File: config.mk
export PLATFORM = asap7
export DESIGN_NAME = core_sequencer
export DESIGN_NICKNAME = d
export VERILOG_FILES = /design/src/rtl/seq_pkg.sv /design/src/rtl/seq_mem_mux.sv /design/src/rtl/core_sequencer.sv
export SDC_FILE = /design/constraint.sdc
export NUM_CORES = 1
export LEC_CHECK = 0
export BUFFER_PORTS_ARGS = -buffer_cell BUFx4_ASAP7_75t_R
export CAP_MARGIN = 20
export CELL_PAD_IN_SITES_DETAIL_PLACEMENT = 0
export CELL_PAD_IN_SITES_GLOBAL_PLACEMENT = 2
export CORE_ASPECT_RATIO = 2
export CORE_UTILIZATION = 30
export CORNER = TC
export DETAILED_ROUTE_END_ITERATION = 8
export PLACE_DENSITY_LB_ADDON = 0.12
export SYNTH_ARGS = -nofsm -noshare
export SYNTH_HDL_FRONTEND = slang
export SYNTH_SLANG_ARGS = --single-unit
File: constraint.sdc
# times in ps, capacitances in fF
create_clock -name clock -period 780 [get_ports clock]
set_input_delay 39 -clock clock [delete_from_list [all_inputs] [get_ports clock]]
set_output_delay 39 -clock clock [all_outputs]
set_load 2 [all_outputs]
File: src/rtl/seq_pkg.sv
`default_nettype none
// ============================================================================
// Module   : seq_pkg
// Brief    : Shared types and constants for the core_sequencer run controller.
// Revision : 1.0
// ============================================================================
package seq_pkg;

    localparam int SEQ_ADDR_W = 5;
    localparam int SEQ_DATA_W = 16;

    // Opcode field (top five bits) that the core treats as HALT.
    localparam logic [4:0] OP_HALT = 5'b11111;

    typedef enum logic [2:0] {
        ST_IDLE = 3'd0,
        ST_LOAD = 3'd1,
        ST_RUN  = 3'd2,
        ST_DUMP = 3'd3,
        ST_DONE = 3'd4
    } seq_state_t;

    function automatic logic [15:0] halt_word();
        return {OP_HALT, 11'd0};
    endfunction

endpackage
`default_nettype wire

File: src/rtl/seq_mem_mux.sv
`default_nettype none
// ============================================================================
// Module   : seq_mem_mux
// Brief    : Selects whether cpu_core or the sequencer drives the memory port.
// Revision : 1.0
// ============================================================================
module seq_mem_mux #(
    parameter int ADDR_W = 5,
    parameter int DATA_W = 16
) (
    input  logic              own_core,
    input  logic [ADDR_W-1:0] core_addr,
    input  logic [DATA_W-1:0] core_wdata,
    input  logic              core_we,
    input  logic [ADDR_W-1:0] seq_addr,
    input  logic [DATA_W-1:0] seq_wdata,
    input  logic              seq_we,
    output logic [ADDR_W-1:0] mem_addr,
    output logic [DATA_W-1:0] mem_wdata,
    output logic              mem_we
);

    always_comb begin
        mem_addr  = seq_addr;
        mem_wdata = seq_wdata;
        mem_we    = seq_we;
        if (own_core) begin
            mem_addr  = core_addr;
            mem_wdata = core_wdata;
            mem_we    = core_we;
        end
    end

endmodule
`default_nettype wire

File: src/rtl/core_sequencer.sv
`default_nettype none
// ============================================================================
// Module   : core_sequencer
// Brief    : Loads a program image, runs cpu_core to HALT, dumps a result window.
//            Optional RUN watchdog enabled by defining SEQ_WATCHDOG_EN.
// Revision : 1.0
// ============================================================================
module core_sequencer
    import seq_pkg::*;
#(
    parameter int ADDR_W          = SEQ_ADDR_W,
    parameter int DATA_W          = SEQ_DATA_W,
    parameter int DUMP_BASE       = 16,
    parameter int DUMP_COUNT      = 8,
    parameter int WATCHDOG_CYCLES = 4096
) (
    input  logic              clock,
    input  logic              reset,
    input  logic              cmd_go,
    input  logic              load_valid,
    input  logic [DATA_W-1:0] load_data,
    input  logic              load_last,
    output logic              load_ready,
    output logic              dump_valid,
    output logic [DATA_W-1:0] dump_data,
    input  logic              dump_ready,
    output logic              core_reset,
    output logic              core_start,
    input  logic              core_halted,
    input  logic [ADDR_W-1:0] core_mem_addr,
    input  logic [DATA_W-1:0] core_mem_wdata,
    input  logic              core_mem_we,
    output logic [ADDR_W-1:0] mem_addr,
    output logic [DATA_W-1:0] mem_wdata,
    output logic              mem_we,
    input  logic [DATA_W-1:0] mem_rdata,
    output logic              busy,
    output logic              error,
    output logic [15:0]       run_cycles
);

    localparam logic [ADDR_W-1:0] PTR_MAX   = '1;
    localparam logic [ADDR_W-1:0] RPTR_BASE = ADDR_W'(DUMP_BASE);
    localparam logic [ADDR_W:0]   LAST_CNT  = (ADDR_W+1)'(DUMP_COUNT - 1);

    seq_state_t        state_q, state_d;
    logic [ADDR_W-1:0] ptr_q, ptr_d;
    logic [ADDR_W-1:0] rptr_q, rptr_d;
    logic [ADDR_W:0]   cnt_q, cnt_d;
    logic              load_ready_q, load_ready_d;
    logic              dump_valid_q, dump_valid_d;
    logic [DATA_W-1:0] dump_data_q, dump_data_d;
    logic              core_reset_q, core_reset_d;
    logic              core_start_q, core_start_d;
    logic              busy_q, busy_d;
    logic              error_q, error_d;
    logic [15:0]       run_cycles_q, run_cycles_d;
    logic [15:0]       run_next;

    logic              own_core;
    logic [ADDR_W-1:0] seq_addr;
    logic [DATA_W-1:0] seq_wdata;
    logic              seq_we;

`ifdef SEQ_WATCHDOG_EN
    localparam logic [15:0] WD_LIMIT = 16'(WATCHDOG_CYCLES);
`else
    logic unused_watchdog;
    assign unused_watchdog = |WATCHDOG_CYCLES;
`endif

    assign run_next = (run_cycles_q == 16'hFFFF) ? run_cycles_q : run_cycles_q + 16'd1;

    always_comb begin
        state_d      = state_q;
        ptr_d        = ptr_q;
        rptr_d       = rptr_q;
        cnt_d        = cnt_q;
        dump_valid_d = dump_valid_q;
        dump_data_d  = dump_data_q;
        core_reset_d = core_reset_q;
        core_start_d = core_start_q;
        error_d      = error_q;
        run_cycles_d = run_cycles_q;

        case (state_q)
            ST_IDLE: begin
                core_reset_d = 1'b1;
                if (cmd_go) begin
                    error_d      = 1'b0;
                    run_cycles_d = 16'd0;
                    ptr_d        = '0;
                    state_d      = ST_LOAD;
                end
            end
            ST_LOAD: begin
                core_reset_d = 1'b1;
                if (load_valid) begin
                    if (ptr_q != PTR_MAX) begin
                        ptr_d = ptr_q + ADDR_W'(1);
                    end
                    // A full memory without load_last truncates the image.
                    if (load_last || ptr_q == PTR_MAX) begin
                        state_d      = ST_RUN;
                        core_reset_d = 1'b0;
                        core_start_d = 1'b1;
                        if (!load_last) begin
                            error_d = 1'b1;
                        end
                    end
                end
            end
            ST_RUN: begin
                run_cycles_d = run_next;
                if (core_halted) begin
                    core_start_d = 1'b0;
                    rptr_d       = RPTR_BASE;
                    cnt_d        = '0;
                    dump_valid_d = 1'b0;
                    state_d      = ST_DUMP;
                end
`ifdef SEQ_WATCHDOG_EN
                else if (run_next == WD_LIMIT) begin
                    error_d      = 1'b1;
                    core_start_d = 1'b0;
                    core_reset_d = 1'b1;
                    rptr_d       = RPTR_BASE;
                    cnt_d        = '0;
                    dump_valid_d = 1'b0;
                    state_d      = ST_DUMP;
                end
`endif
            end
            ST_DUMP: begin
                // Capture on the bubble cycle, hold until the host takes it.
                if (!dump_valid_q) begin
                    dump_data_d  = mem_rdata;
                    dump_valid_d = 1'b1;
                end else if (dump_ready) begin
                    dump_valid_d = 1'b0;
                    rptr_d       = rptr_q + ADDR_W'(1);
                    cnt_d        = cnt_q + (ADDR_W+1)'(1);
                    if (cnt_q == LAST_CNT) begin
                        core_reset_d = 1'b1;
                        state_d      = ST_DONE;
                    end
                end
            end
            ST_DONE: begin
                core_reset_d = 1'b1;
                state_d      = ST_IDLE;
            end
            default: begin
                core_reset_d = 1'b1;
                core_start_d = 1'b0;
                dump_valid_d = 1'b0;
                state_d      = ST_IDLE;
            end
        endcase

        load_ready_d = (state_d == ST_LOAD);
        busy_d       = (state_d != ST_IDLE);
    end

    always_ff @(posedge clock or posedge reset) begin
        if (reset) begin
            state_q      <= ST_IDLE;
            ptr_q        <= '0;
            rptr_q       <= '0;
            cnt_q        <= '0;
            load_ready_q <= 1'b0;
            dump_valid_q <= 1'b0;
            dump_data_q  <= '0;
            core_reset_q <= 1'b1;
            core_start_q <= 1'b0;
            busy_q       <= 1'b0;
            error_q      <= 1'b0;
            run_cycles_q <= 16'd0;
        end else begin
            state_q      <= state_d;
            ptr_q        <= ptr_d;
            rptr_q       <= rptr_d;
            cnt_q        <= cnt_d;
            load_ready_q <= load_ready_d;
            dump_valid_q <= dump_valid_d;
            dump_data_q  <= dump_data_d;
            core_reset_q <= core_reset_d;
            core_start_q <= core_start_d;
            busy_q       <= busy_d;
            error_q      <= error_d;
            run_cycles_q <= run_cycles_d;
        end
    end

    // Sequencer-side drive: LOAD writes are combinational on the handshake.
    always_comb begin
        seq_addr  = '0;
        seq_wdata = '0;
        seq_we    = 1'b0;
        if (state_q == ST_LOAD) begin
            seq_addr  = ptr_q;
            seq_wdata = load_data;
            seq_we    = load_valid;
        end else if (state_q == ST_DUMP) begin
            seq_addr  = rptr_q;
        end
    end

    assign own_core = (state_q == ST_RUN);

    seq_mem_mux #(
        .ADDR_W (ADDR_W),
        .DATA_W (DATA_W)
    ) u_mem_mux (
        .own_core   (own_core),
        .core_addr  (core_mem_addr),
        .core_wdata (core_mem_wdata),
        .core_we    (core_mem_we),
        .seq_addr   (seq_addr),
        .seq_wdata  (seq_wdata),
        .seq_we     (seq_we),
        .mem_addr   (mem_addr),
        .mem_wdata  (mem_wdata),
        .mem_we     (mem_we)
    );

    assign load_ready = load_ready_q;
    assign dump_valid = dump_valid_q;
    assign dump_data  = dump_data_q;
    assign core_reset = core_reset_q;
    assign core_start = core_start_q;
    assign busy       = busy_q;
    assign error      = error_q;
    assign run_cycles = run_cycles_q;

endmodule
`default_nettype wire
File: asap7_excerpts/config.mk
# From asap7/config.mk (excerpt)
# A value set with ?= is a default, which the design's own settings replace.
export DONT_USE_CELLS          = *x1p*_ASAP7* *xp*_ASAP7*
export DONT_USE_CELLS          += SDF* ICG*
export IO_PLACER_H             ?= M4
export IO_PLACER_V             ?= M5
export PLACE_DENSITY ?= 0.60
export MIN_ROUTING_LAYER       ?= M2
export MIN_CLK_ROUTING_LAYER   ?= M4
export MAX_ROUTING_LAYER       ?= M7
File: asap7_excerpts/tech.lef
# From asap7/lef/asap7_tech_1x_201209.lef (excerpt)
LAYER M1
  TYPE ROUTING ;
  DIRECTION VERTICAL ;
  PITCH 0.036 ;
  WIDTH 0.018 ;
END M1
LAYER M2
  TYPE ROUTING ;
  DIRECTION HORIZONTAL ;
  WIDTH 0.018 ;
  PITCH 0.045 0.036 ;
END M2
LAYER M3
  TYPE ROUTING ;
  DIRECTION VERTICAL ;
  PITCH 0.036 ;
  WIDTH 0.018 ;
END M3
LAYER M4
  TYPE ROUTING ;
  DIRECTION HORIZONTAL ;
  PITCH 0.048 ;
  WIDTH 0.024 ;
END M4
LAYER M5
  TYPE ROUTING ;
  DIRECTION VERTICAL ;
  PITCH 0.048 ;
  WIDTH 0.024 ;
END M5
LAYER M6
  TYPE ROUTING ;
  DIRECTION HORIZONTAL ;
  PITCH 0.064 ;
  WIDTH 0.032 ;
END M6
LAYER M7
  TYPE ROUTING ;
  DIRECTION VERTICAL ;
  PITCH 0.064 ;
  WIDTH 0.032 ;
  TYPE ROUTING ;
  DIRECTION VERTICAL ;
END M7
# From asap7/lef/asap7sc7p5t_28_R_1x_220121a.lef (excerpt)
SITE asap7sc7p5t
  CLASS CORE ;
  SIZE 0.054 BY 0.270 ;
END asap7sc7p5t
File: asap7_excerpts/setRC.tcl
# From asap7/setRC.tcl (excerpt)
# kohm/um and fF/um, for estimates until the routed wires are extracted.
set_layer_rc -layer M2 -resistance 4.62311E-02 -capacitance 1.84542E-01
set_layer_rc -layer M3 -resistance 3.63251E-02 -capacitance 1.53955E-01
set_layer_rc -layer M4 -resistance 2.03083E-02 -capacitance 1.89434E-01
set_layer_rc -layer M5 -resistance 1.93005E-02 -capacitance 1.71593E-01
set_layer_rc -layer M6 -resistance 1.18619E-02 -capacitance 1.76146E-01
set_layer_rc -layer M7 -resistance 1.25311E-02 -capacitance 1.47030E-01
set_wire_rc -signal -resistance 3.23151E-02 -capacitance 1.73323E-01
set_wire_rc -clock -resistance 5.13971E-02 -capacitance 1.44549E-01
File: asap7_excerpts/cells.lib
/* Parts of the Liberty data used for synthesis and timing (excerpt, values as in the source). It
   holds, for a selection of cell families, the type with the most total area after synthesis of run
   1. Some cells of the worst setup path after synthesis of run 1 are included. Delay tables are
   given for some arcs of that path, cut to the rows and columns near its slews and loads. All files
   have the units and conditions of the first. Everything else is left out. */
/* asap7/lib/NLDM/asap7sc7p5t_INVBUF_RVT_TT_nldm_220122.lib.gz */
library (asap7sc7p5t_INVBUF_RVT_TT_nldm_211120) {
  delay_model : table_lookup;
  capacitive_load_unit (1,ff);
  leakage_power_unit : "1pW";
  time_unit : "1ps";
  voltage_unit : "1V";
  nom_temperature : 25;
  nom_voltage : 0.7;
  operating_conditions (PVT_0P7V_25C) {
    process : 1;
    temperature : 25;
    voltage : 0.7;
  }
  cell (INVx1_ASAP7_75t_R) {
    area : 0.04374;
    leakage_power () {
      value : 51.1588;
    }
    pin (Y) {
      direction : output;
      function : "!A";
    }
    pin (A) {
      direction : input;
      capacitance : 0.619928;
    }
  }
}
/* asap7/lib/NLDM/asap7sc7p5t_OA_RVT_TT_nldm_211120.lib.gz */
library (asap7sc7p5t_OA_RVT_TT_nldm_211120) {
  cell (OA21x2_ASAP7_75t_R) {
    area : 0.10206;
    leakage_power () {
      value : 177.822;
    }
    pin (Y) {
      direction : output;
      function : "(A1 * B) + (A2 * B)";
    }
    pin (A1) {
      direction : input;
      capacitance : 0.554684;
    }
    pin (A2) {
      direction : input;
      capacitance : 0.584891;
    }
    pin (B) {
      direction : input;
      capacitance : 0.572654;
    }
  }
}
/* asap7/lib/NLDM/asap7sc7p5t_SEQ_RVT_TT_nldm_220123.lib */
library (asap7sc7p5t_SEQ_RVT_TT_nldm_220123) {
  lu_table_template (delay_template_7x7) {
    variable_1 : input_net_transition;
    variable_2 : total_output_net_capacitance;
  }
  cell (DFFASRHQNx1_ASAP7_75t_R) {
    area : 0.37908;
    leakage_power () {
      value : 288.555;
    }
    pin (QN) {
      direction : output;
      function : "IQN";
      timing () {
        related_pin : "CLK";
        timing_sense : non_unate;
        timing_type : rising_edge;
        cell_fall (delay_template_7x7) {
          index_1 ("5, 10");
          index_2 ("1.44, 2.88, 5.76, 11.52");
          values ( \
            "58.133, 67.2161, 80.6453, 102.26", \
            "59.8579, 68.9454, 82.3745, 103.994" \
          );
        }
      }
    }
    pin (CLK) {
      direction : input;
      capacitance : 0.462899;
    }
    pin (D) {
      direction : input;
      capacitance : 0.561679;
    }
    pin (RESETN) {
      direction : input;
      capacitance : 0.73979;
    }
    pin (SETN) {
      direction : input;
      capacitance : 1.07945;
    }
    ff (IQN,IQNN) {
      clear : "!SETN";
      clocked_on : "CLK";
      next_state : "!D";
      preset : "!RESETN";
    }
  }
}
/* asap7/lib/NLDM/asap7sc7p5t_SIMPLE_RVT_TT_nldm_211120.lib.gz */
library (asap7sc7p5t_SIMPLE_RVT_TT_nldm_211120) {
  lu_table_template (delay_template_7x7_x1) {
    variable_1 : input_net_transition;
    variable_2 : total_output_net_capacitance;
  }
  cell (AND3x2_ASAP7_75t_R) {
    area : 0.10206;
    pin (Y) {
      direction : output;
      function : "(A * B * C)";
      timing () {
        related_pin : "B";
        timing_sense : positive_unate;
        timing_type : combinational;
        cell_rise (delay_template_7x7_x1) {
          index_1 ("20, 40, 80");
          index_2 ("1.44, 2.88, 5.76");
          values ( \
            "31.3807, 35.5937, 42.6091", \
            "35.785, 40.0174, 47.0362", \
            "42.7308, 47.1305, 54.3106" \
          );
        }
      }
    }
    pin (A) {
      direction : input;
      capacitance : 0.590458;
    }
    pin (B) {
      direction : input;
      capacitance : 0.550805;
    }
    pin (C) {
      direction : input;
      capacitance : 0.584114;
    }
  }
  cell (NAND2x1_ASAP7_75t_R) {
    area : 0.08748;
    leakage_power () {
      value : 91.2355;
    }
    pin (Y) {
      direction : output;
      function : "(!A) + (!B)";
    }
    pin (A) {
      direction : input;
      capacitance : 0.990183;
    }
    pin (B) {
      direction : input;
      capacitance : 0.990331;
    }
  }
  cell (NAND3x1_ASAP7_75t_R) {
    area : 0.16038;
    pin (Y) {
      direction : output;
      function : "(!A) + (!B) + (!C)";
      timing () {
        related_pin : "C";
        timing_sense : negative_unate;
        timing_type : combinational;
        cell_rise (delay_template_7x7_x1) {
          index_1 ("20, 40, 80");
          index_2 ("1.44, 2.88");
          values ( \
            "22.6392, 28.6298", \
            "30.1082, 36.1532", \
            "41.532, 49.5741" \
          );
        }
      }
    }
    pin (A) {
      direction : input;
      capacitance : 1.29358;
    }
    pin (B) {
      direction : input;
      capacitance : 1.26033;
    }
    pin (C) {
      direction : input;
      capacitance : 1.208;
    }
  }
  cell (OR4x2_ASAP7_75t_R) {
    area : 0.11664;
    pin (Y) {
      direction : output;
      function : "(A) + (B) + (C) + (D)";
      timing () {
        related_pin : "D";
        timing_sense : positive_unate;
        timing_type : combinational;
        cell_fall (delay_template_7x7_x1) {
          index_1 ("10, 20, 40");
          index_2 ("2.88, 5.76");
          values ( \
            "51.2015, 58.6112", \
            "53.0483, 60.4721", \
            "56.423, 63.8221" \
          );
        }
      }
    }
    pin (A) {
      direction : input;
      capacitance : 0.594252;
    }
    pin (B) {
      direction : input;
      capacitance : 0.551577;
    }
    pin (C) {
      direction : input;
      capacitance : 0.548324;
    }
    pin (D) {
      direction : input;
      capacitance : 0.565738;
    }
  }
  cell (OR5x1_ASAP7_75t_R) {
    area : 0.11664;
    pin (Y) {
      direction : output;
      function : "(A) + (B) + (C) + (D) + (E)";
      timing () {
        related_pin : "B";
        timing_sense : positive_unate;
        timing_type : combinational;
        cell_fall (delay_template_7x7_x1) {
          index_1 ("40, 80, 160");
          index_2 ("1.44, 2.88");
          values ( \
            "52.3407, 59.5825", \
            "60.2643, 67.7799", \
            "71.9537, 79.4567" \
          );
        }
      }
    }
    pin (A) {
      direction : input;
      capacitance : 0.516661;
    }
    pin (B) {
      direction : input;
      capacitance : 0.469667;
    }
    pin (C) {
      direction : input;
      capacitance : 0.468006;
    }
    pin (D) {
      direction : input;
      capacitance : 0.468636;
    }
    pin (E) {
      direction : input;
      capacitance : 0.505944;
    }
  }
}
[Word level (Yosys, flattened, before mapping)]
Index checks and enable logic that the tools add are counted.
Word-level totals
  bits in registers: 57
  bits of input ports: 61
  output and inout port bits: 60
  word-level logic and storage cells: 103
Operators by class
  add/sub/neg operators: 4
  eq/ne operators: 19
  muxes and demuxes: 48
  bitwise logic cells: 4
  reductions and logical operators: 16
Operators by type and width (count)
  $mux W16: 4
  $mux W5: 9
  $pmux W16 S2: 1
  $mux W3: 7
  $ne A2 B2 Y1 const B: 10
  $pmux W5 S2: 2
  $mux W6: 3
  $add A16 B1 Y16 const B: 1
  $eq A16 B16 Y1 const B: 1
  $mux W1: 16
  $reduce_and A4 Y1: 4
  $pmux W3 S4: 1
  $pmux W6 S2: 1
  $add A5 B1 Y5 const B: 2
  $pmux W1 S3: 3
  $add A6 B1 Y6 const B: 1
  $eq A3 B1 Y1 const B: 2
  $eq A3 B2 Y1 const B: 2
  $eq A6 B3 Y1 const B: 1
  $reduce_bool A2 Y1: 3
  $reduce_or A3 Y1: 2
  $eq A5 B5 Y1 const B: 1
  $ne A5 B5 Y1 const B: 1
  $reduce_and A5 Y1: 1
  8 further kinds: 12

[Depth between registers and ports, before layout]
Gate-level depths: netlist of run 1.
  word-level depth: 6
  gate-level depth with buffers: 7
  depth with buffers taken out: 4

[Cells and area by module]
Synthesis of run 1 repeated with hierarchy kept, for this count alone.
Second synthesis, totals
  cells, all modules: 368
  area, all modules: 50.039 um^2
By module, submodules not included
  core_sequencer: times used 1, cells each 319, area an instance 45.665 um^2, sequential area each 21.608 um^2
  seq_mem_mux: times used 1, cells each 49, area an instance 4.374 um^2, sequential area each 0.000 um^2

[Worst setup path after synthesis of run 1]
OpenSTA, ideal clock, no wires.
  path type: register to register
  start point: register ptr_q[1]
  end point: register ptr_q[2]
  library setup time: 20.0 ps
  arrival: 250.8 ps
  required time: 760.0 ps
  slack: 509.2 ps
  cell stages (with the launch flop): 5
  path buffers: 0
  clock period less this slack: 270.8 ps
  cell sequence: DFFASRHQNx1 -> OR5x1 -> OR4x2 -> NAND3x1 -> AND3x2
Between the ends
  cells in the longest elaborated chain, start to end: 4
  elaborated cells between the ends (all ways): 7
  classes of those cells: add/sub: 1; eq/ne: 2; mux: 3; reduce/logical: 1
RTL lines
  from (decl): line core_sequencer.sv:47  | logic [ADDR_W-1:0] ptr_q, ptr_d;
  from (signal assigned): line core_sequencer.sv:181  | ptr_q <= ptr_d;
  $add A5 B1 Y5: line core_sequencer.sv:100  | ptr_d = ptr_q + ADDR_W'(1);
  $mux W5: line core_sequencer.sv:99  | if (ptr_q != PTR_MAX) begin
  $mux W5: line core_sequencer.sv:98  | if (load_valid) begin
  $pmux W5 S2: line core_sequencer.sv:86  | case (state_q)
Several ways; a longest one is shown, not always the timed one. The select of a mux whose other input is x is not followed.
A chain may end at the register's enable or synchronous reset.

[Final worst setup path of run 1]
  start point: register state_q[1]
  end point: output mem_wdata[9]
Between the ends
  cells in the longest elaborated chain, start to end: 3
  elaborated cells between the ends (all ways): 4
  classes of those cells: eq/ne: 2; mux: 2
RTL lines
  from (decl): line core_sequencer.sv:46  | seq_state_t state_q, state_d;
  from (signal assigned): line core_sequencer.sv:180  | state_q <= state_d;
  $eq A3 B1 Y1: line core_sequencer.sv:200  | if (state_q == ST_LOAD) begin
  $mux W16: line core_sequencer.sv:200
  $mux W16 *: line seq_mem_mux.sv:27  | if (own_core) begin
  to (decl): line core_sequencer.sv:34  | output logic [DATA_W-1:0] mem_wdata,
Mark *: on every way between the ends. The rest lies on a longest branch, timed or not.

[The excerpt's cells in the synthesized netlist of run 1]
Cells by type
  DFFASRHQNx1: count 57, area 21.608 um^2
  OA21x2: count 28, area 2.858 um^2
  INVx1: count 62, area 2.712 um^2
  NAND2x1: count 29, area 2.537 um^2
  OR5x1: count 5, area 0.583 um^2
  NAND3x1: count 2, area 0.321 um^2
  OR4x2: count 1, area 0.117 um^2
  AND3x2: count 1, area 0.102 um^2
  other types (26): count 203, area 21.753 um^2
  total: count 388, area 52.590 um^2

[Worst setup path after synthesis of run 1, arc by arc]
OpenSTA, ideal clock, no wires.
Start of the path
  path type: register to register
  launch clock arrival: 0.0 ps
Arc by arc
  DFFASRHQNx1: arc CLK->QN, transitions rise->fall, input transition 0.0 ps, fanout 7, output load 4.80 fF, cell delay 74.4 ps
  OR5x1: arc B->Y, transitions fall->fall, input transition 50.3 ps, fanout 4, output load 2.30 fF, cell delay 58.7 ps
  OR4x2: arc D->Y, transitions fall->fall, input transition 27.9 ps, fanout 5, output load 4.70 fF, cell delay 59.1 ps
  NAND3x1: arc C->Y, transitions fall->rise, input transition 28.9 ps, fanout 2, output load 1.76 fF, cell delay 27.3 ps
  AND3x2: arc B->Y, transitions rise->rise, input transition 31.2 ps, fanout 1, output load 0.56 fF, cell delay 31.3 ps
End of the path
  arrival: 250.8 ps
  required time: 760.0 ps
  slack: 509.2 ps

==> metrics.txt, run 1 <==
Mapped Cells 388; Max-Cap Viols 0; M3 wire len 630 µm; endpoints failing setup 0; synthesized flop and latch total 57; gpl congestion 0.5670; Synth warnings 1; Critical Path Sink Type output port; RSZ-0062 raised after global routing false; remaining antenna violation count 0; worst r2r src state_q[1]; worst reg-to-reg path cell count 3; worst hold-check path type in2reg; Max Clock Freq 2.138 GHz; CP startpoint state_q[1]; Worst Path Required 741 ps; most common cell after layout, fill and taps aside BUFx4; Pwr Density 6379 nW/µm²; maximum vdd drop 1.417 mV; clock latency on the worst-skew pair 63 ps; die area 235.5 µm²; CP arrival 429 ps; Worst-path clk slew 21 ps; num rows 69; largest net degree at the start of global routing 58; synth unique cells 34; reg-to-reg setup timing slack 398 ps; Initial Util 30.39%; placed wire-length estimate 997.3 µm; final instance area 72.05 µm²; Leak 54.09 nW; hold depth 2; Syn Std Cell Area 52.59 µm²; Core ar. 173.0 µm²; Worst Clk Skew 4.016 ps; Post CTS Setup Buffer Count 0; chip width 11.36 µm; WP depth 4; Tcrit/Tclk final 59.97%; CP Buf/Inv Count 2; final net count 622; Setup CP Type reg2out; IO buf count 120; hold_sp mem_rdata[7]; CTS Sinks 57; CTS tree done; outcome complete, no violations; syn_area_per_cell 0.1355 µm²; worst-path maximum fanout 23; share of cells above drive strength 1 39.58%; Least-Margin Pin Slew 185.2 ps; hold bufs inserted after CTS 0; first-pass GRT wire length 2101 µm; CP max-delay cell DFFASRHQNx1; critical path's top delay family flip-flops; clock root buffer master BUFx4; Slew Viols, Final 0; post-CTS sizing 0; Pre-Repair DR Iteration Count 4; Synth-to-Final Area Change 37.01%; cts bufs inserted 9; Post-DP Area 69.27 µm²; Detail Route M4 WL 143 µm; vias in the first global route 4087; Vias/cell 6.119; register area share after synthesis 41.09%; drc violations 0; M2 WL 519 µm; top routing layer in use M5; grt total ovfl 0; Rel. slew slack 42.11%; ant diodes 0; IO Pins 121; fin crit period 467.8 ps; vias after detailed routing 4308; drt initial violations 140; crit path cell chain INVx1 > AND2x2 > AO32x1 > BUFx4; most frequent cells in the layout BUFx4 (129), INVx1 (61), DFFASRHQNx1 (57), TIEHIx1 (57), NAND2x1 (29); Hold Fails Final Rpt 0; Die H 20.72 µm; Worst path max stage delay 128 ps; overall routing resource usage 7.141%; Worst setup SP type flop; Clock Tree Buf Depth 2; H-tree level count 3; final setup TNS 0 ps; Routed WL 1354 µm; wire per inst 1.923 µm
==> through the flow <==
| step | util, % | total power, mW | instances | setup slack (ps) | hold WS (ps) |
|---|---|---|---|---|---|
| after floorplan | - | 0.3141 | 444 | 509.2 | 49.67 |
| after global placement | 40.03 | 0.3889 | 675 | 386.8 | 60.18 |
| after detailed placement | 40.03 | 0.3886 | 675 | 383.3 | 60.09 |
| after CTS | 41.09 | 0.4635 | 691 | 308.9 | 0.1473 |
| after global routing | 41.64 | 0.4790 | 704 | 292.1 | 0.4518 |
| final | 41.64 | 0.4596 | 704 | 312.2 | 6.123 |
==> cell usage after synthesis <==
| library cell | n | share of area [%] |
|---|---|---|
| OR4x2 | 1 | 0.22 |
| TIEHIx1 | 1 | 0.083 |
| NOR2x1 | 10 | 1.7 |
| INVx1 | 62 | 5.2 |
| AND4x2 | 1 | 0.22 |
| AND2x2 | 9 | 1.5 |
| DFFASRHQNx1 | 57 | 41 |
| AND3x2 | 1 | 0.19 |
| NAND3x1 | 2 | 0.61 |
| BUFx6f | 1 | 0.28 |
| OR2x2 | 10 | 1.7 |
| NAND2x1 | 29 | 4.8 |
| OAI22x1 | 6 | 1.7 |
| OR3x1 | 13 | 2.2 |
| AND4x1 | 8 | 1.6 |
| AO32x1 | 17 | 3.8 |
| AO221x1 | 1 | 0.28 |
| AO211x2 | 2 | 0.89 |
| OR5x1 | 5 | 1.1 |
| NOR3x1 | 4 | 1.2 |
| OA31x2 | 1 | 0.42 |
| AO22x1 | 1 | 0.25 |
| AND5x1 | 8 | 1.8 |
| OAI21x1 | 6 | 1.3 |
| BUFx2 | 25 | 3.5 |
| AO21x1 | 16 | 2.7 |
| AOI21x1 | 6 | 1.3 |
| OA211x2 | 8 | 1.8 |
| OA21x2 | 28 | 5.4 |
| OR4x1 | 14 | 2.7 |
| AOI22x1 | 1 | 0.28 |
| AND3x1 | 20 | 3.3 |
| BUFx3 | 4 | 0.67 |
| AO31x2 | 10 | 4.4 |
==> where the power goes <==
part | total [mW] | switching [mW] | leakage (nW) | internal (mW)
Clock | 0.0739 | 0.0344 | 2.32 | 0.0395
Combinational | 0.250 | 0.122 | 42.5 | 0.128
Sequential | 0.136 | 0.0287 | 9.27 | 0.107
Total | 0.460 | 0.185 | 54.1 | 0.274
==> final cells by class <==
type	count	area [µm²]
clock buffer	13	1.604
clock inverter	3	0.2333
fill	957	101.0
inverter	62	2.726
multi-input combinational	238	25.91
sequential	57	21.61
tap	138	4.024
tie	57	2.493
timing repair buffer	136	13.46
==> flip-flops by register name, summed over array words and instances, names as in the netlist <==
name        count
busy            1
cnt_q           6
core_reset      1
core_start      1
dump_data      16
dump_valid      1
error           1
load_ready      1
ptr_q           5
rptr_q          5
run_cycles     16
state_q         3
==> routing by layer <==
metal / up-vias / GRT usage, %
M1: 1658 / -
M4: 67 / 4.258
M2: 2377 / 15.58
M5: 0 / 3.021
M3: 206 / 12.67
M7: - / 0
M6: 0 / 0
==> final timing paths <==
| check | endpoint |
|---|---|
| min reg2reg | core_reset |
| max reg2reg | ptr_q[1] |
| min in group asynchronous | dump_data[14] |
| max in group asynchronous | core_reset |
| min | dump_data[7] |
| max | mem_wdata[9] |
==> cell families after synthesis <==
logic type / synth area share (%)
flops: 41.09
buf+inv: 9.565
other cells: 0.08317
simple gates: 24.76
compound gates: 24.51
(Power assumes the default switching activity.)
==> inputs of run 2 (changes only) <==
==> constraint.sdc (replaced) <==
# times in ps, capacitances in fF
create_clock -name clock -period 387 [get_ports clock]
set_input_delay 19.35 -clock clock [delete_from_list [all_inputs] [get_ports clock]]
set_output_delay 19.35 -clock clock [all_outputs]
set_load 2 [all_outputs]
==> run 2 against run 1 <==
Core utilization up 1.2 points. Critical endpoint is now mem_wdata[12]. Largest cell class unchanged. Worst setup slack worse by 290 ps. Via count up 2.5%. Clock power up 120%.
==> metrics.txt, run 2 (synthesized netlist as in run 1, its figures left out) <==
outcome complete, no violations; worst reg-to-reg path cell count 5 (+2); worst r2r src state_q[2]; crit path cell chain BUFx3 > AND3x1 > AO32x1 > BUFx4; most common cell after layout, fill and taps aside BUFx4; Initial Util 30.39% (unchanged); Tcrit/Tclk final 95.21%; Setup CP Type reg2out; Core ar. 173.0 µm² (unchanged); largest net degree at the start of global routing 47 (-19%); clock latency on the worst-skew pair 62 ps (about the same); remaining antenna violation count 0 (unchanged); chip width 11.36 µm (unchanged); hold bufs inserted after CTS 31 (+31); Post CTS Setup Buffer Count 0 (unchanged); Least-Margin Pin Slew 140.1 ps (-45.19 ps); Worst setup SP type flop; most frequent cells in the layout BUFx4 (129), INVx1 (61), DFFASRHQNx1 (57), TIEHIx1 (57), BUFx2 (37); Max-Cap Viols 0 (unchanged); Critical Path Sink Type output port; Routed WL 1355 µm (about the same); Max Clock Freq 2.714 GHz; CP arrival 349 ps (-80 ps); worst hold-check path type in2async; post-CTS sizing 0 (unchanged); Slew Viols, Final 0 (unchanged); CP max-delay cell AND3x1; Worst Clk Skew 3.853 ps (-0.1634 ps); Worst-path clk slew 21 ps (about the same); final setup TNS 0 ps (unchanged); Post-DP Area 69.53 µm² (+0.38%); drc violations 0 (unchanged); ant diodes 0 (unchanged); CTS Sinks 57 (unchanged); IO Pins 121 (unchanged); vias in the first global route 4237 (+3.7%); endpoints failing setup 0 (unchanged); grt total ovfl 0 (unchanged); Inst Count DP 678 (+0.44%); WP depth 4 (unchanged); Vias/cell 6.047 (-1.2%); Pwr Density 12710 nW/µm² (+99%); die area 235.5 µm² (unchanged); gpl congestion 0.5550 (-2.1%); IO buf count 120 (unchanged); Die H 20.72 µm (unchanged); fin crit period 368.5 ps; wire per inst 1.856 µm (-3.5%); Hold Fails Final Rpt 0 (unchanged); placed wire-length estimate 1002 µm (+0.48%); Leak 56.43 nW (+4.3%); final net count 648 (+4.2%); reg-to-reg setup timing slack 68 ps (-330 ps); overall routing resource usage 7.181% (+0.040 points); Worst Path Required 368 ps (-373 ps); Post-Layout Cell Count 730 (+3.7%); RSZ-0062 raised after global routing false; cts bufs inserted 9 (unchanged); drt initial violations 107 (-24%); share of cells above drive strength 1 42.23% (+2.7 points); Pre-Repair DR Iteration Count 2 (-2); maximum vdd drop 2.998 mV (+110%); total power 942.6 µW (+110%); num rows 69 (unchanged); worst slack, placed 86.15 ps (-297.2 ps); final worst setup slack 18.54 ps (-293.7 ps); worst-path maximum fanout 23 (unchanged); critical path's top delay family simple AND/OR/NAND/NOR gates; H-tree level count 3 (unchanged); Worst path max stage delay 82 ps (-46 ps); Clock Tree Buf Depth 2 (unchanged); clock root buffer master BUFx4; Synth-to-Final Area Change 40.98%; CTS tree done; vias after detailed routing 4414 (+2.5%); first-pass GRT wire length 2132 µm (+1.5%); R2R Path End core_reset; CP Buf/Inv Count 2 (unchanged); Rel. slew slack 56.23% (+14 points); final instance area 74.14 µm² (+2.9%)
==> run 2: changes by cell type in the layout (fill, tap and decap cells not counted) <==
cell	previous run	this run
BUFx2	14	37
BUFx3	3	6
INVx3	2	0
BUFx10	3	4
INVx4	1	2
==> run 2: worst max-delay path by stage <==
stage,from,endpoint,slack (ps)
final,state_q[2],mem_wdata[12],19
after global placement,state_q[2],core_reset,86
after floorplan,ptr_q[1],ptr_q[2],116
after CTS,state_q[2],mem_wdata[12],17
after detailed placement,state_q[2],core_reset,86
after global routing,state_q[2],mem_wdata[11],3
==> run 2: worst register-to-register path, stage by stage, from the launching register on <==
cell and delay (ps):
DFFASRHQNx1 81, BUFx3 43, AND3x1 67, OA211x2 75
BUFx2 25, AOI21x1 12
==> run 2: layout make-up <==
class / instances / area [µm²]
timing repair buffer: 162 / 15.40
tap: 138 / 4.024
inverter: 62 / 2.726
multi-input combinational: 238 / 25.91
tie: 57 / 2.493
clock buffer: 14 / 1.808
fill: 995 / 98.90
sequential: 57 / 21.61
clock inverter: 2 / 0.1750
==> run 2: per-stage QoR <==
stage               util (%)  hold WS (ps)
finish                 42.85        0.9574
floorplan                  -         30.02
detailed placement     40.18         54.22
global route           42.85         1.030
CTS                    42.64        0.3103
global placement       40.18         54.13
==> run 2: per-layer routing <==
| metal | vias up | share of wire [%] | GRT usage (%) | routed length [µm] |
|---|---|---|---|---|
| M7 | - | 0 | 0 | 0 |
| M6 | 0 | 0 | 0 | 0 |
| M5 | 0 | 3.9 | 2.867 | 53 |
| M4 | 57 | 9.7 | 3.522 | 132 |
| M3 | 221 | 48 | 13.41 | 648 |
| M2 | 2426 | 38 | 15.70 | 521 |
| M1 | 1710 | - | - | - |
==> run 2: power by group <==
group,internal [mW],switching (mW)
Sequential,0.215,0.0484
Clock,0.0895,0.0691
Combinational,0.263,0.257
==> inputs of run 3 (changes only) <==
--- a/config.mk
+++ b/config.mk
@@ -7,13 +7,11 @@
 export LEC_CHECK = 0
 export BUFFER_PORTS_ARGS = -buffer_cell BUFx4_ASAP7_75t_R
 export CAP_MARGIN = 20
-export CELL_PAD_IN_SITES_DETAIL_PLACEMENT = 0
-export CELL_PAD_IN_SITES_GLOBAL_PLACEMENT = 2
 export CORE_ASPECT_RATIO = 2
 export CORE_UTILIZATION = 30
 export CORNER = TC
 export DETAILED_ROUTE_END_ITERATION = 8
-export PLACE_DENSITY_LB_ADDON = 0.12
+export PLACE_DENSITY_LB_ADDON = 0.05
 export SYNTH_ARGS = -nofsm -noshare
 export SYNTH_HDL_FRONTEND = slang
 export SYNTH_SLANG_ARGS = --single-unit
==> run 3 against run 2 <==
Highest routed layer unchanged. Worst hold slack better by 3.3 ps. Routed wire length up 1.9%. Via count up 0.41%. Clock power down 7%. Clock-buffer cell count up 1. Critical path depth unchanged. Largest cell class unchanged. Worst setup slack better by 7.5 ps. Clock skew up 0.40 ps.
==> metrics.txt, run 3 (synthesized netlist as in run 1, its figures left out) <==
clock latency on the worst-skew pair 62 ps (about the same); Core ar. 173.0 µm² (unchanged); endpoints failing setup 0 (unchanged); Initial Util 30.39% (unchanged); placed wire-length estimate 1045 µm (+4.3%); Switching Fraction 39.30% (-0.41 points); first-pass GRT wire length 2138 µm (+0.28%); Tcrit/Tclk final 93.27% (-1.9 points); Leak 56.58 nW (+0.27%); Worst path max stage delay 80 ps (-2 ps); critical path's top delay family buffers and inverters; Rel. slew slack 58.00% (+1.8 points); CTS Sinks 57 (unchanged); final net count 650 (+0.31%); Worst Path Required 368 ps (about the same); drc violations 0 (unchanged); share of cells above drive strength 1 42.76% (+0.53 points); share of total power in combinational logic 55.7% (+0.5 points); final setup TNS 0 ps (unchanged); CP arrival 342 ps (-8 ps); crit path cell chain INVx1 > AND3x2 > AO32x1 > BUFx4; worst-path maximum fanout 23 (unchanged); most frequent cells in the layout BUFx4 (129), INVx1 (60), DFFASRHQNx1 (57), TIEHIx1 (57), BUFx2 (37); Post-Layout Cell Count 732 (+0.27%); CTS tree done; num rows 69 (unchanged); chip width 11.36 µm (unchanged); Sequential Area 21.61 µm² (unchanged); die area 235.5 µm² (unchanged); largest net degree at the start of global routing 41 (-13%); cts bufs inserted 9 (unchanged); sw power 368.7 µW (-1.5%); Inst Count DP 679 (+0.15%); Vias/cell 6.055 (+0.13%); Pwr Density 12630 nW/µm² (-0.69%); ant diodes 0 (unchanged); vias after detailed routing 4432 (+0.41%); sequential cell fraction of total power 28.6% (+0.6 points); RSZ-0062 raised after global routing false; area of the multi-input gates 25.92 µm² (about the same); Clock Tree Buf Depth 2 (unchanged); grt total ovfl 0 (unchanged); worst hold-check path type in2reg; Pre-Repair DR Iteration Count 4 (+2); fin crit period 360.9 ps (-7.523 ps); Worst-path clk slew 19 ps (-2 ps); remaining antenna violation count 0 (unchanged); maximum vdd drop 3.282 mV (+9.5%); Setup CP Type reg2out; H-tree level count 3 (unchanged); overall routing resource usage 7.292% (+0.11 points); CP max-delay cell DFFASRHQNx1; Critical Path Sink Type output port; Worst setup SP type flop; most common cell after layout, fill and taps aside BUFx4; Clk pwr share 15.7% (-1.1 points); IO Pins 121 (unchanged); gpl congestion 0.5620 (+1.3%); Max Clock Freq 2.771 GHz (+2.1%); Slew Viols, Final 0 (unchanged); Max-Cap Viols 0 (unchanged); vias in the first global route 4167 (-1.7%); clock root buffer master BUFx4; wire per inst 1.887 µm (+1.6%); Synth-to-Final Area Change 41.28%; WHS 4.218 ps (+3.261 ps); Routed WL 1381 µm (+1.9%); outcome complete, no violations; CP Buf/Inv Count 2 (unchanged); drt initial violations 93 (-13%); Die H 20.72 µm (unchanged); final instance area 74.30 µm² (+0.22%); Post-DP Area 69.68 µm² (+0.21%); Worst Clk Skew 4.249 ps (+0.3962 ps); Least-Margin Pin Slew 134.4 ps (-5.660 ps); Hold Fails Final Rpt 0 (unchanged); # fillers 983 (-1.2%); IO buf count 120 (unchanged); internal power 569.4 µW (+0.19%)
-- run 3: cell types whose count changed in the layout (fill, tap and decap cells not counted), moves of 2 or more --
cell and change:
BUFx10 -3, BUFx8 +3, BUFx3 +2, INVx4 -2
-- run 3: metal layers --
metal | GRT usage (%) | vias up | wire, µm
M7 | 0 | - | 0
M6 | 0 | 0 | 0
M5 | 2.799 | 0 | 55
M4 | 3.802 | 57 | 144
M3 | 12.99 | 209 | 627
M2 | 16.66 | 2452 | 554
M1 | - | 1714 | -
-- run 3: power groups by stage --
stage | Sequential [mW] | Combinational (mW) | Clock [mW]
5_1_grt | 0.273 | 0.550 | 0.158
6_report | 0.268 | 0.522 | 0.148
4_1_cts | 0.272 | 0.519 | 0.152
3_3_place_gp | 0.275 | 0.514 | 0
2_1_floorplan | 0.258 | 0.375 | 0
3_5_place_dp | 0.275 | 0.514 | 0
-- run 3: worst register-to-register path, stage delays in order (launching register included) --
cell	delay [ps]
DFFASRHQNx1	78
INVx1	51
OR4x1	86
OA211x2	65
NOR2x1	12
-- run 3: timing repair --
item	4_1_cts	5_1_grt
hold buffers	19	16
pin swaps	0	0
endpoints found under the setup margin	17	1
endpoints found under the hold margin	35	16
setup buffers	0	2
gates resized for setup	2	0
-- run 3: layout make-up --
cell class | count | share of cell area, %
inverter | 62 | 3.689
timing repair buffer | 164 | 21.06
sequential | 57 | 29.08
tie | 57 | 3.356
clock inverter | 1 | 0.09812
tap | 138 | 5.416
clock buffer | 15 | 2.414
multi-input combinational | 238 | 34.89
-- run 3: through the flow --
stage	power, mW	setup slack, ps	util [%]
3_5_place_dp	0.7890	63.52	40.27
4_1_cts	0.9421	17.64	42.16
2_1_floorplan	0.6330	116.2	-
6_report	0.9381	26.06	42.94
3_3_place_gp	0.7894	59.87	40.27
5_1_grt	0.9799	8.572	42.94
-- run 3: final timing paths --
| path | start | endpoint | slack, ps | cells after the start |
|---|---|---|---|---|
| max in group asynchronous | reset | run_cycles[10] | 263 | 5 |
| min reg2reg | core_reset | core_reset | 58 | 1 |
| min in group asynchronous | reset | dump_data[1] | 13 | 4 |
| max | state_q[0] | mem_wdata[8] | 26 | 4 |
| min | mem_rdata[0] | dump_data[0] | 4 | 3 |
| max reg2reg | state_q[0] | rptr_q[4] | 79 | 4 |
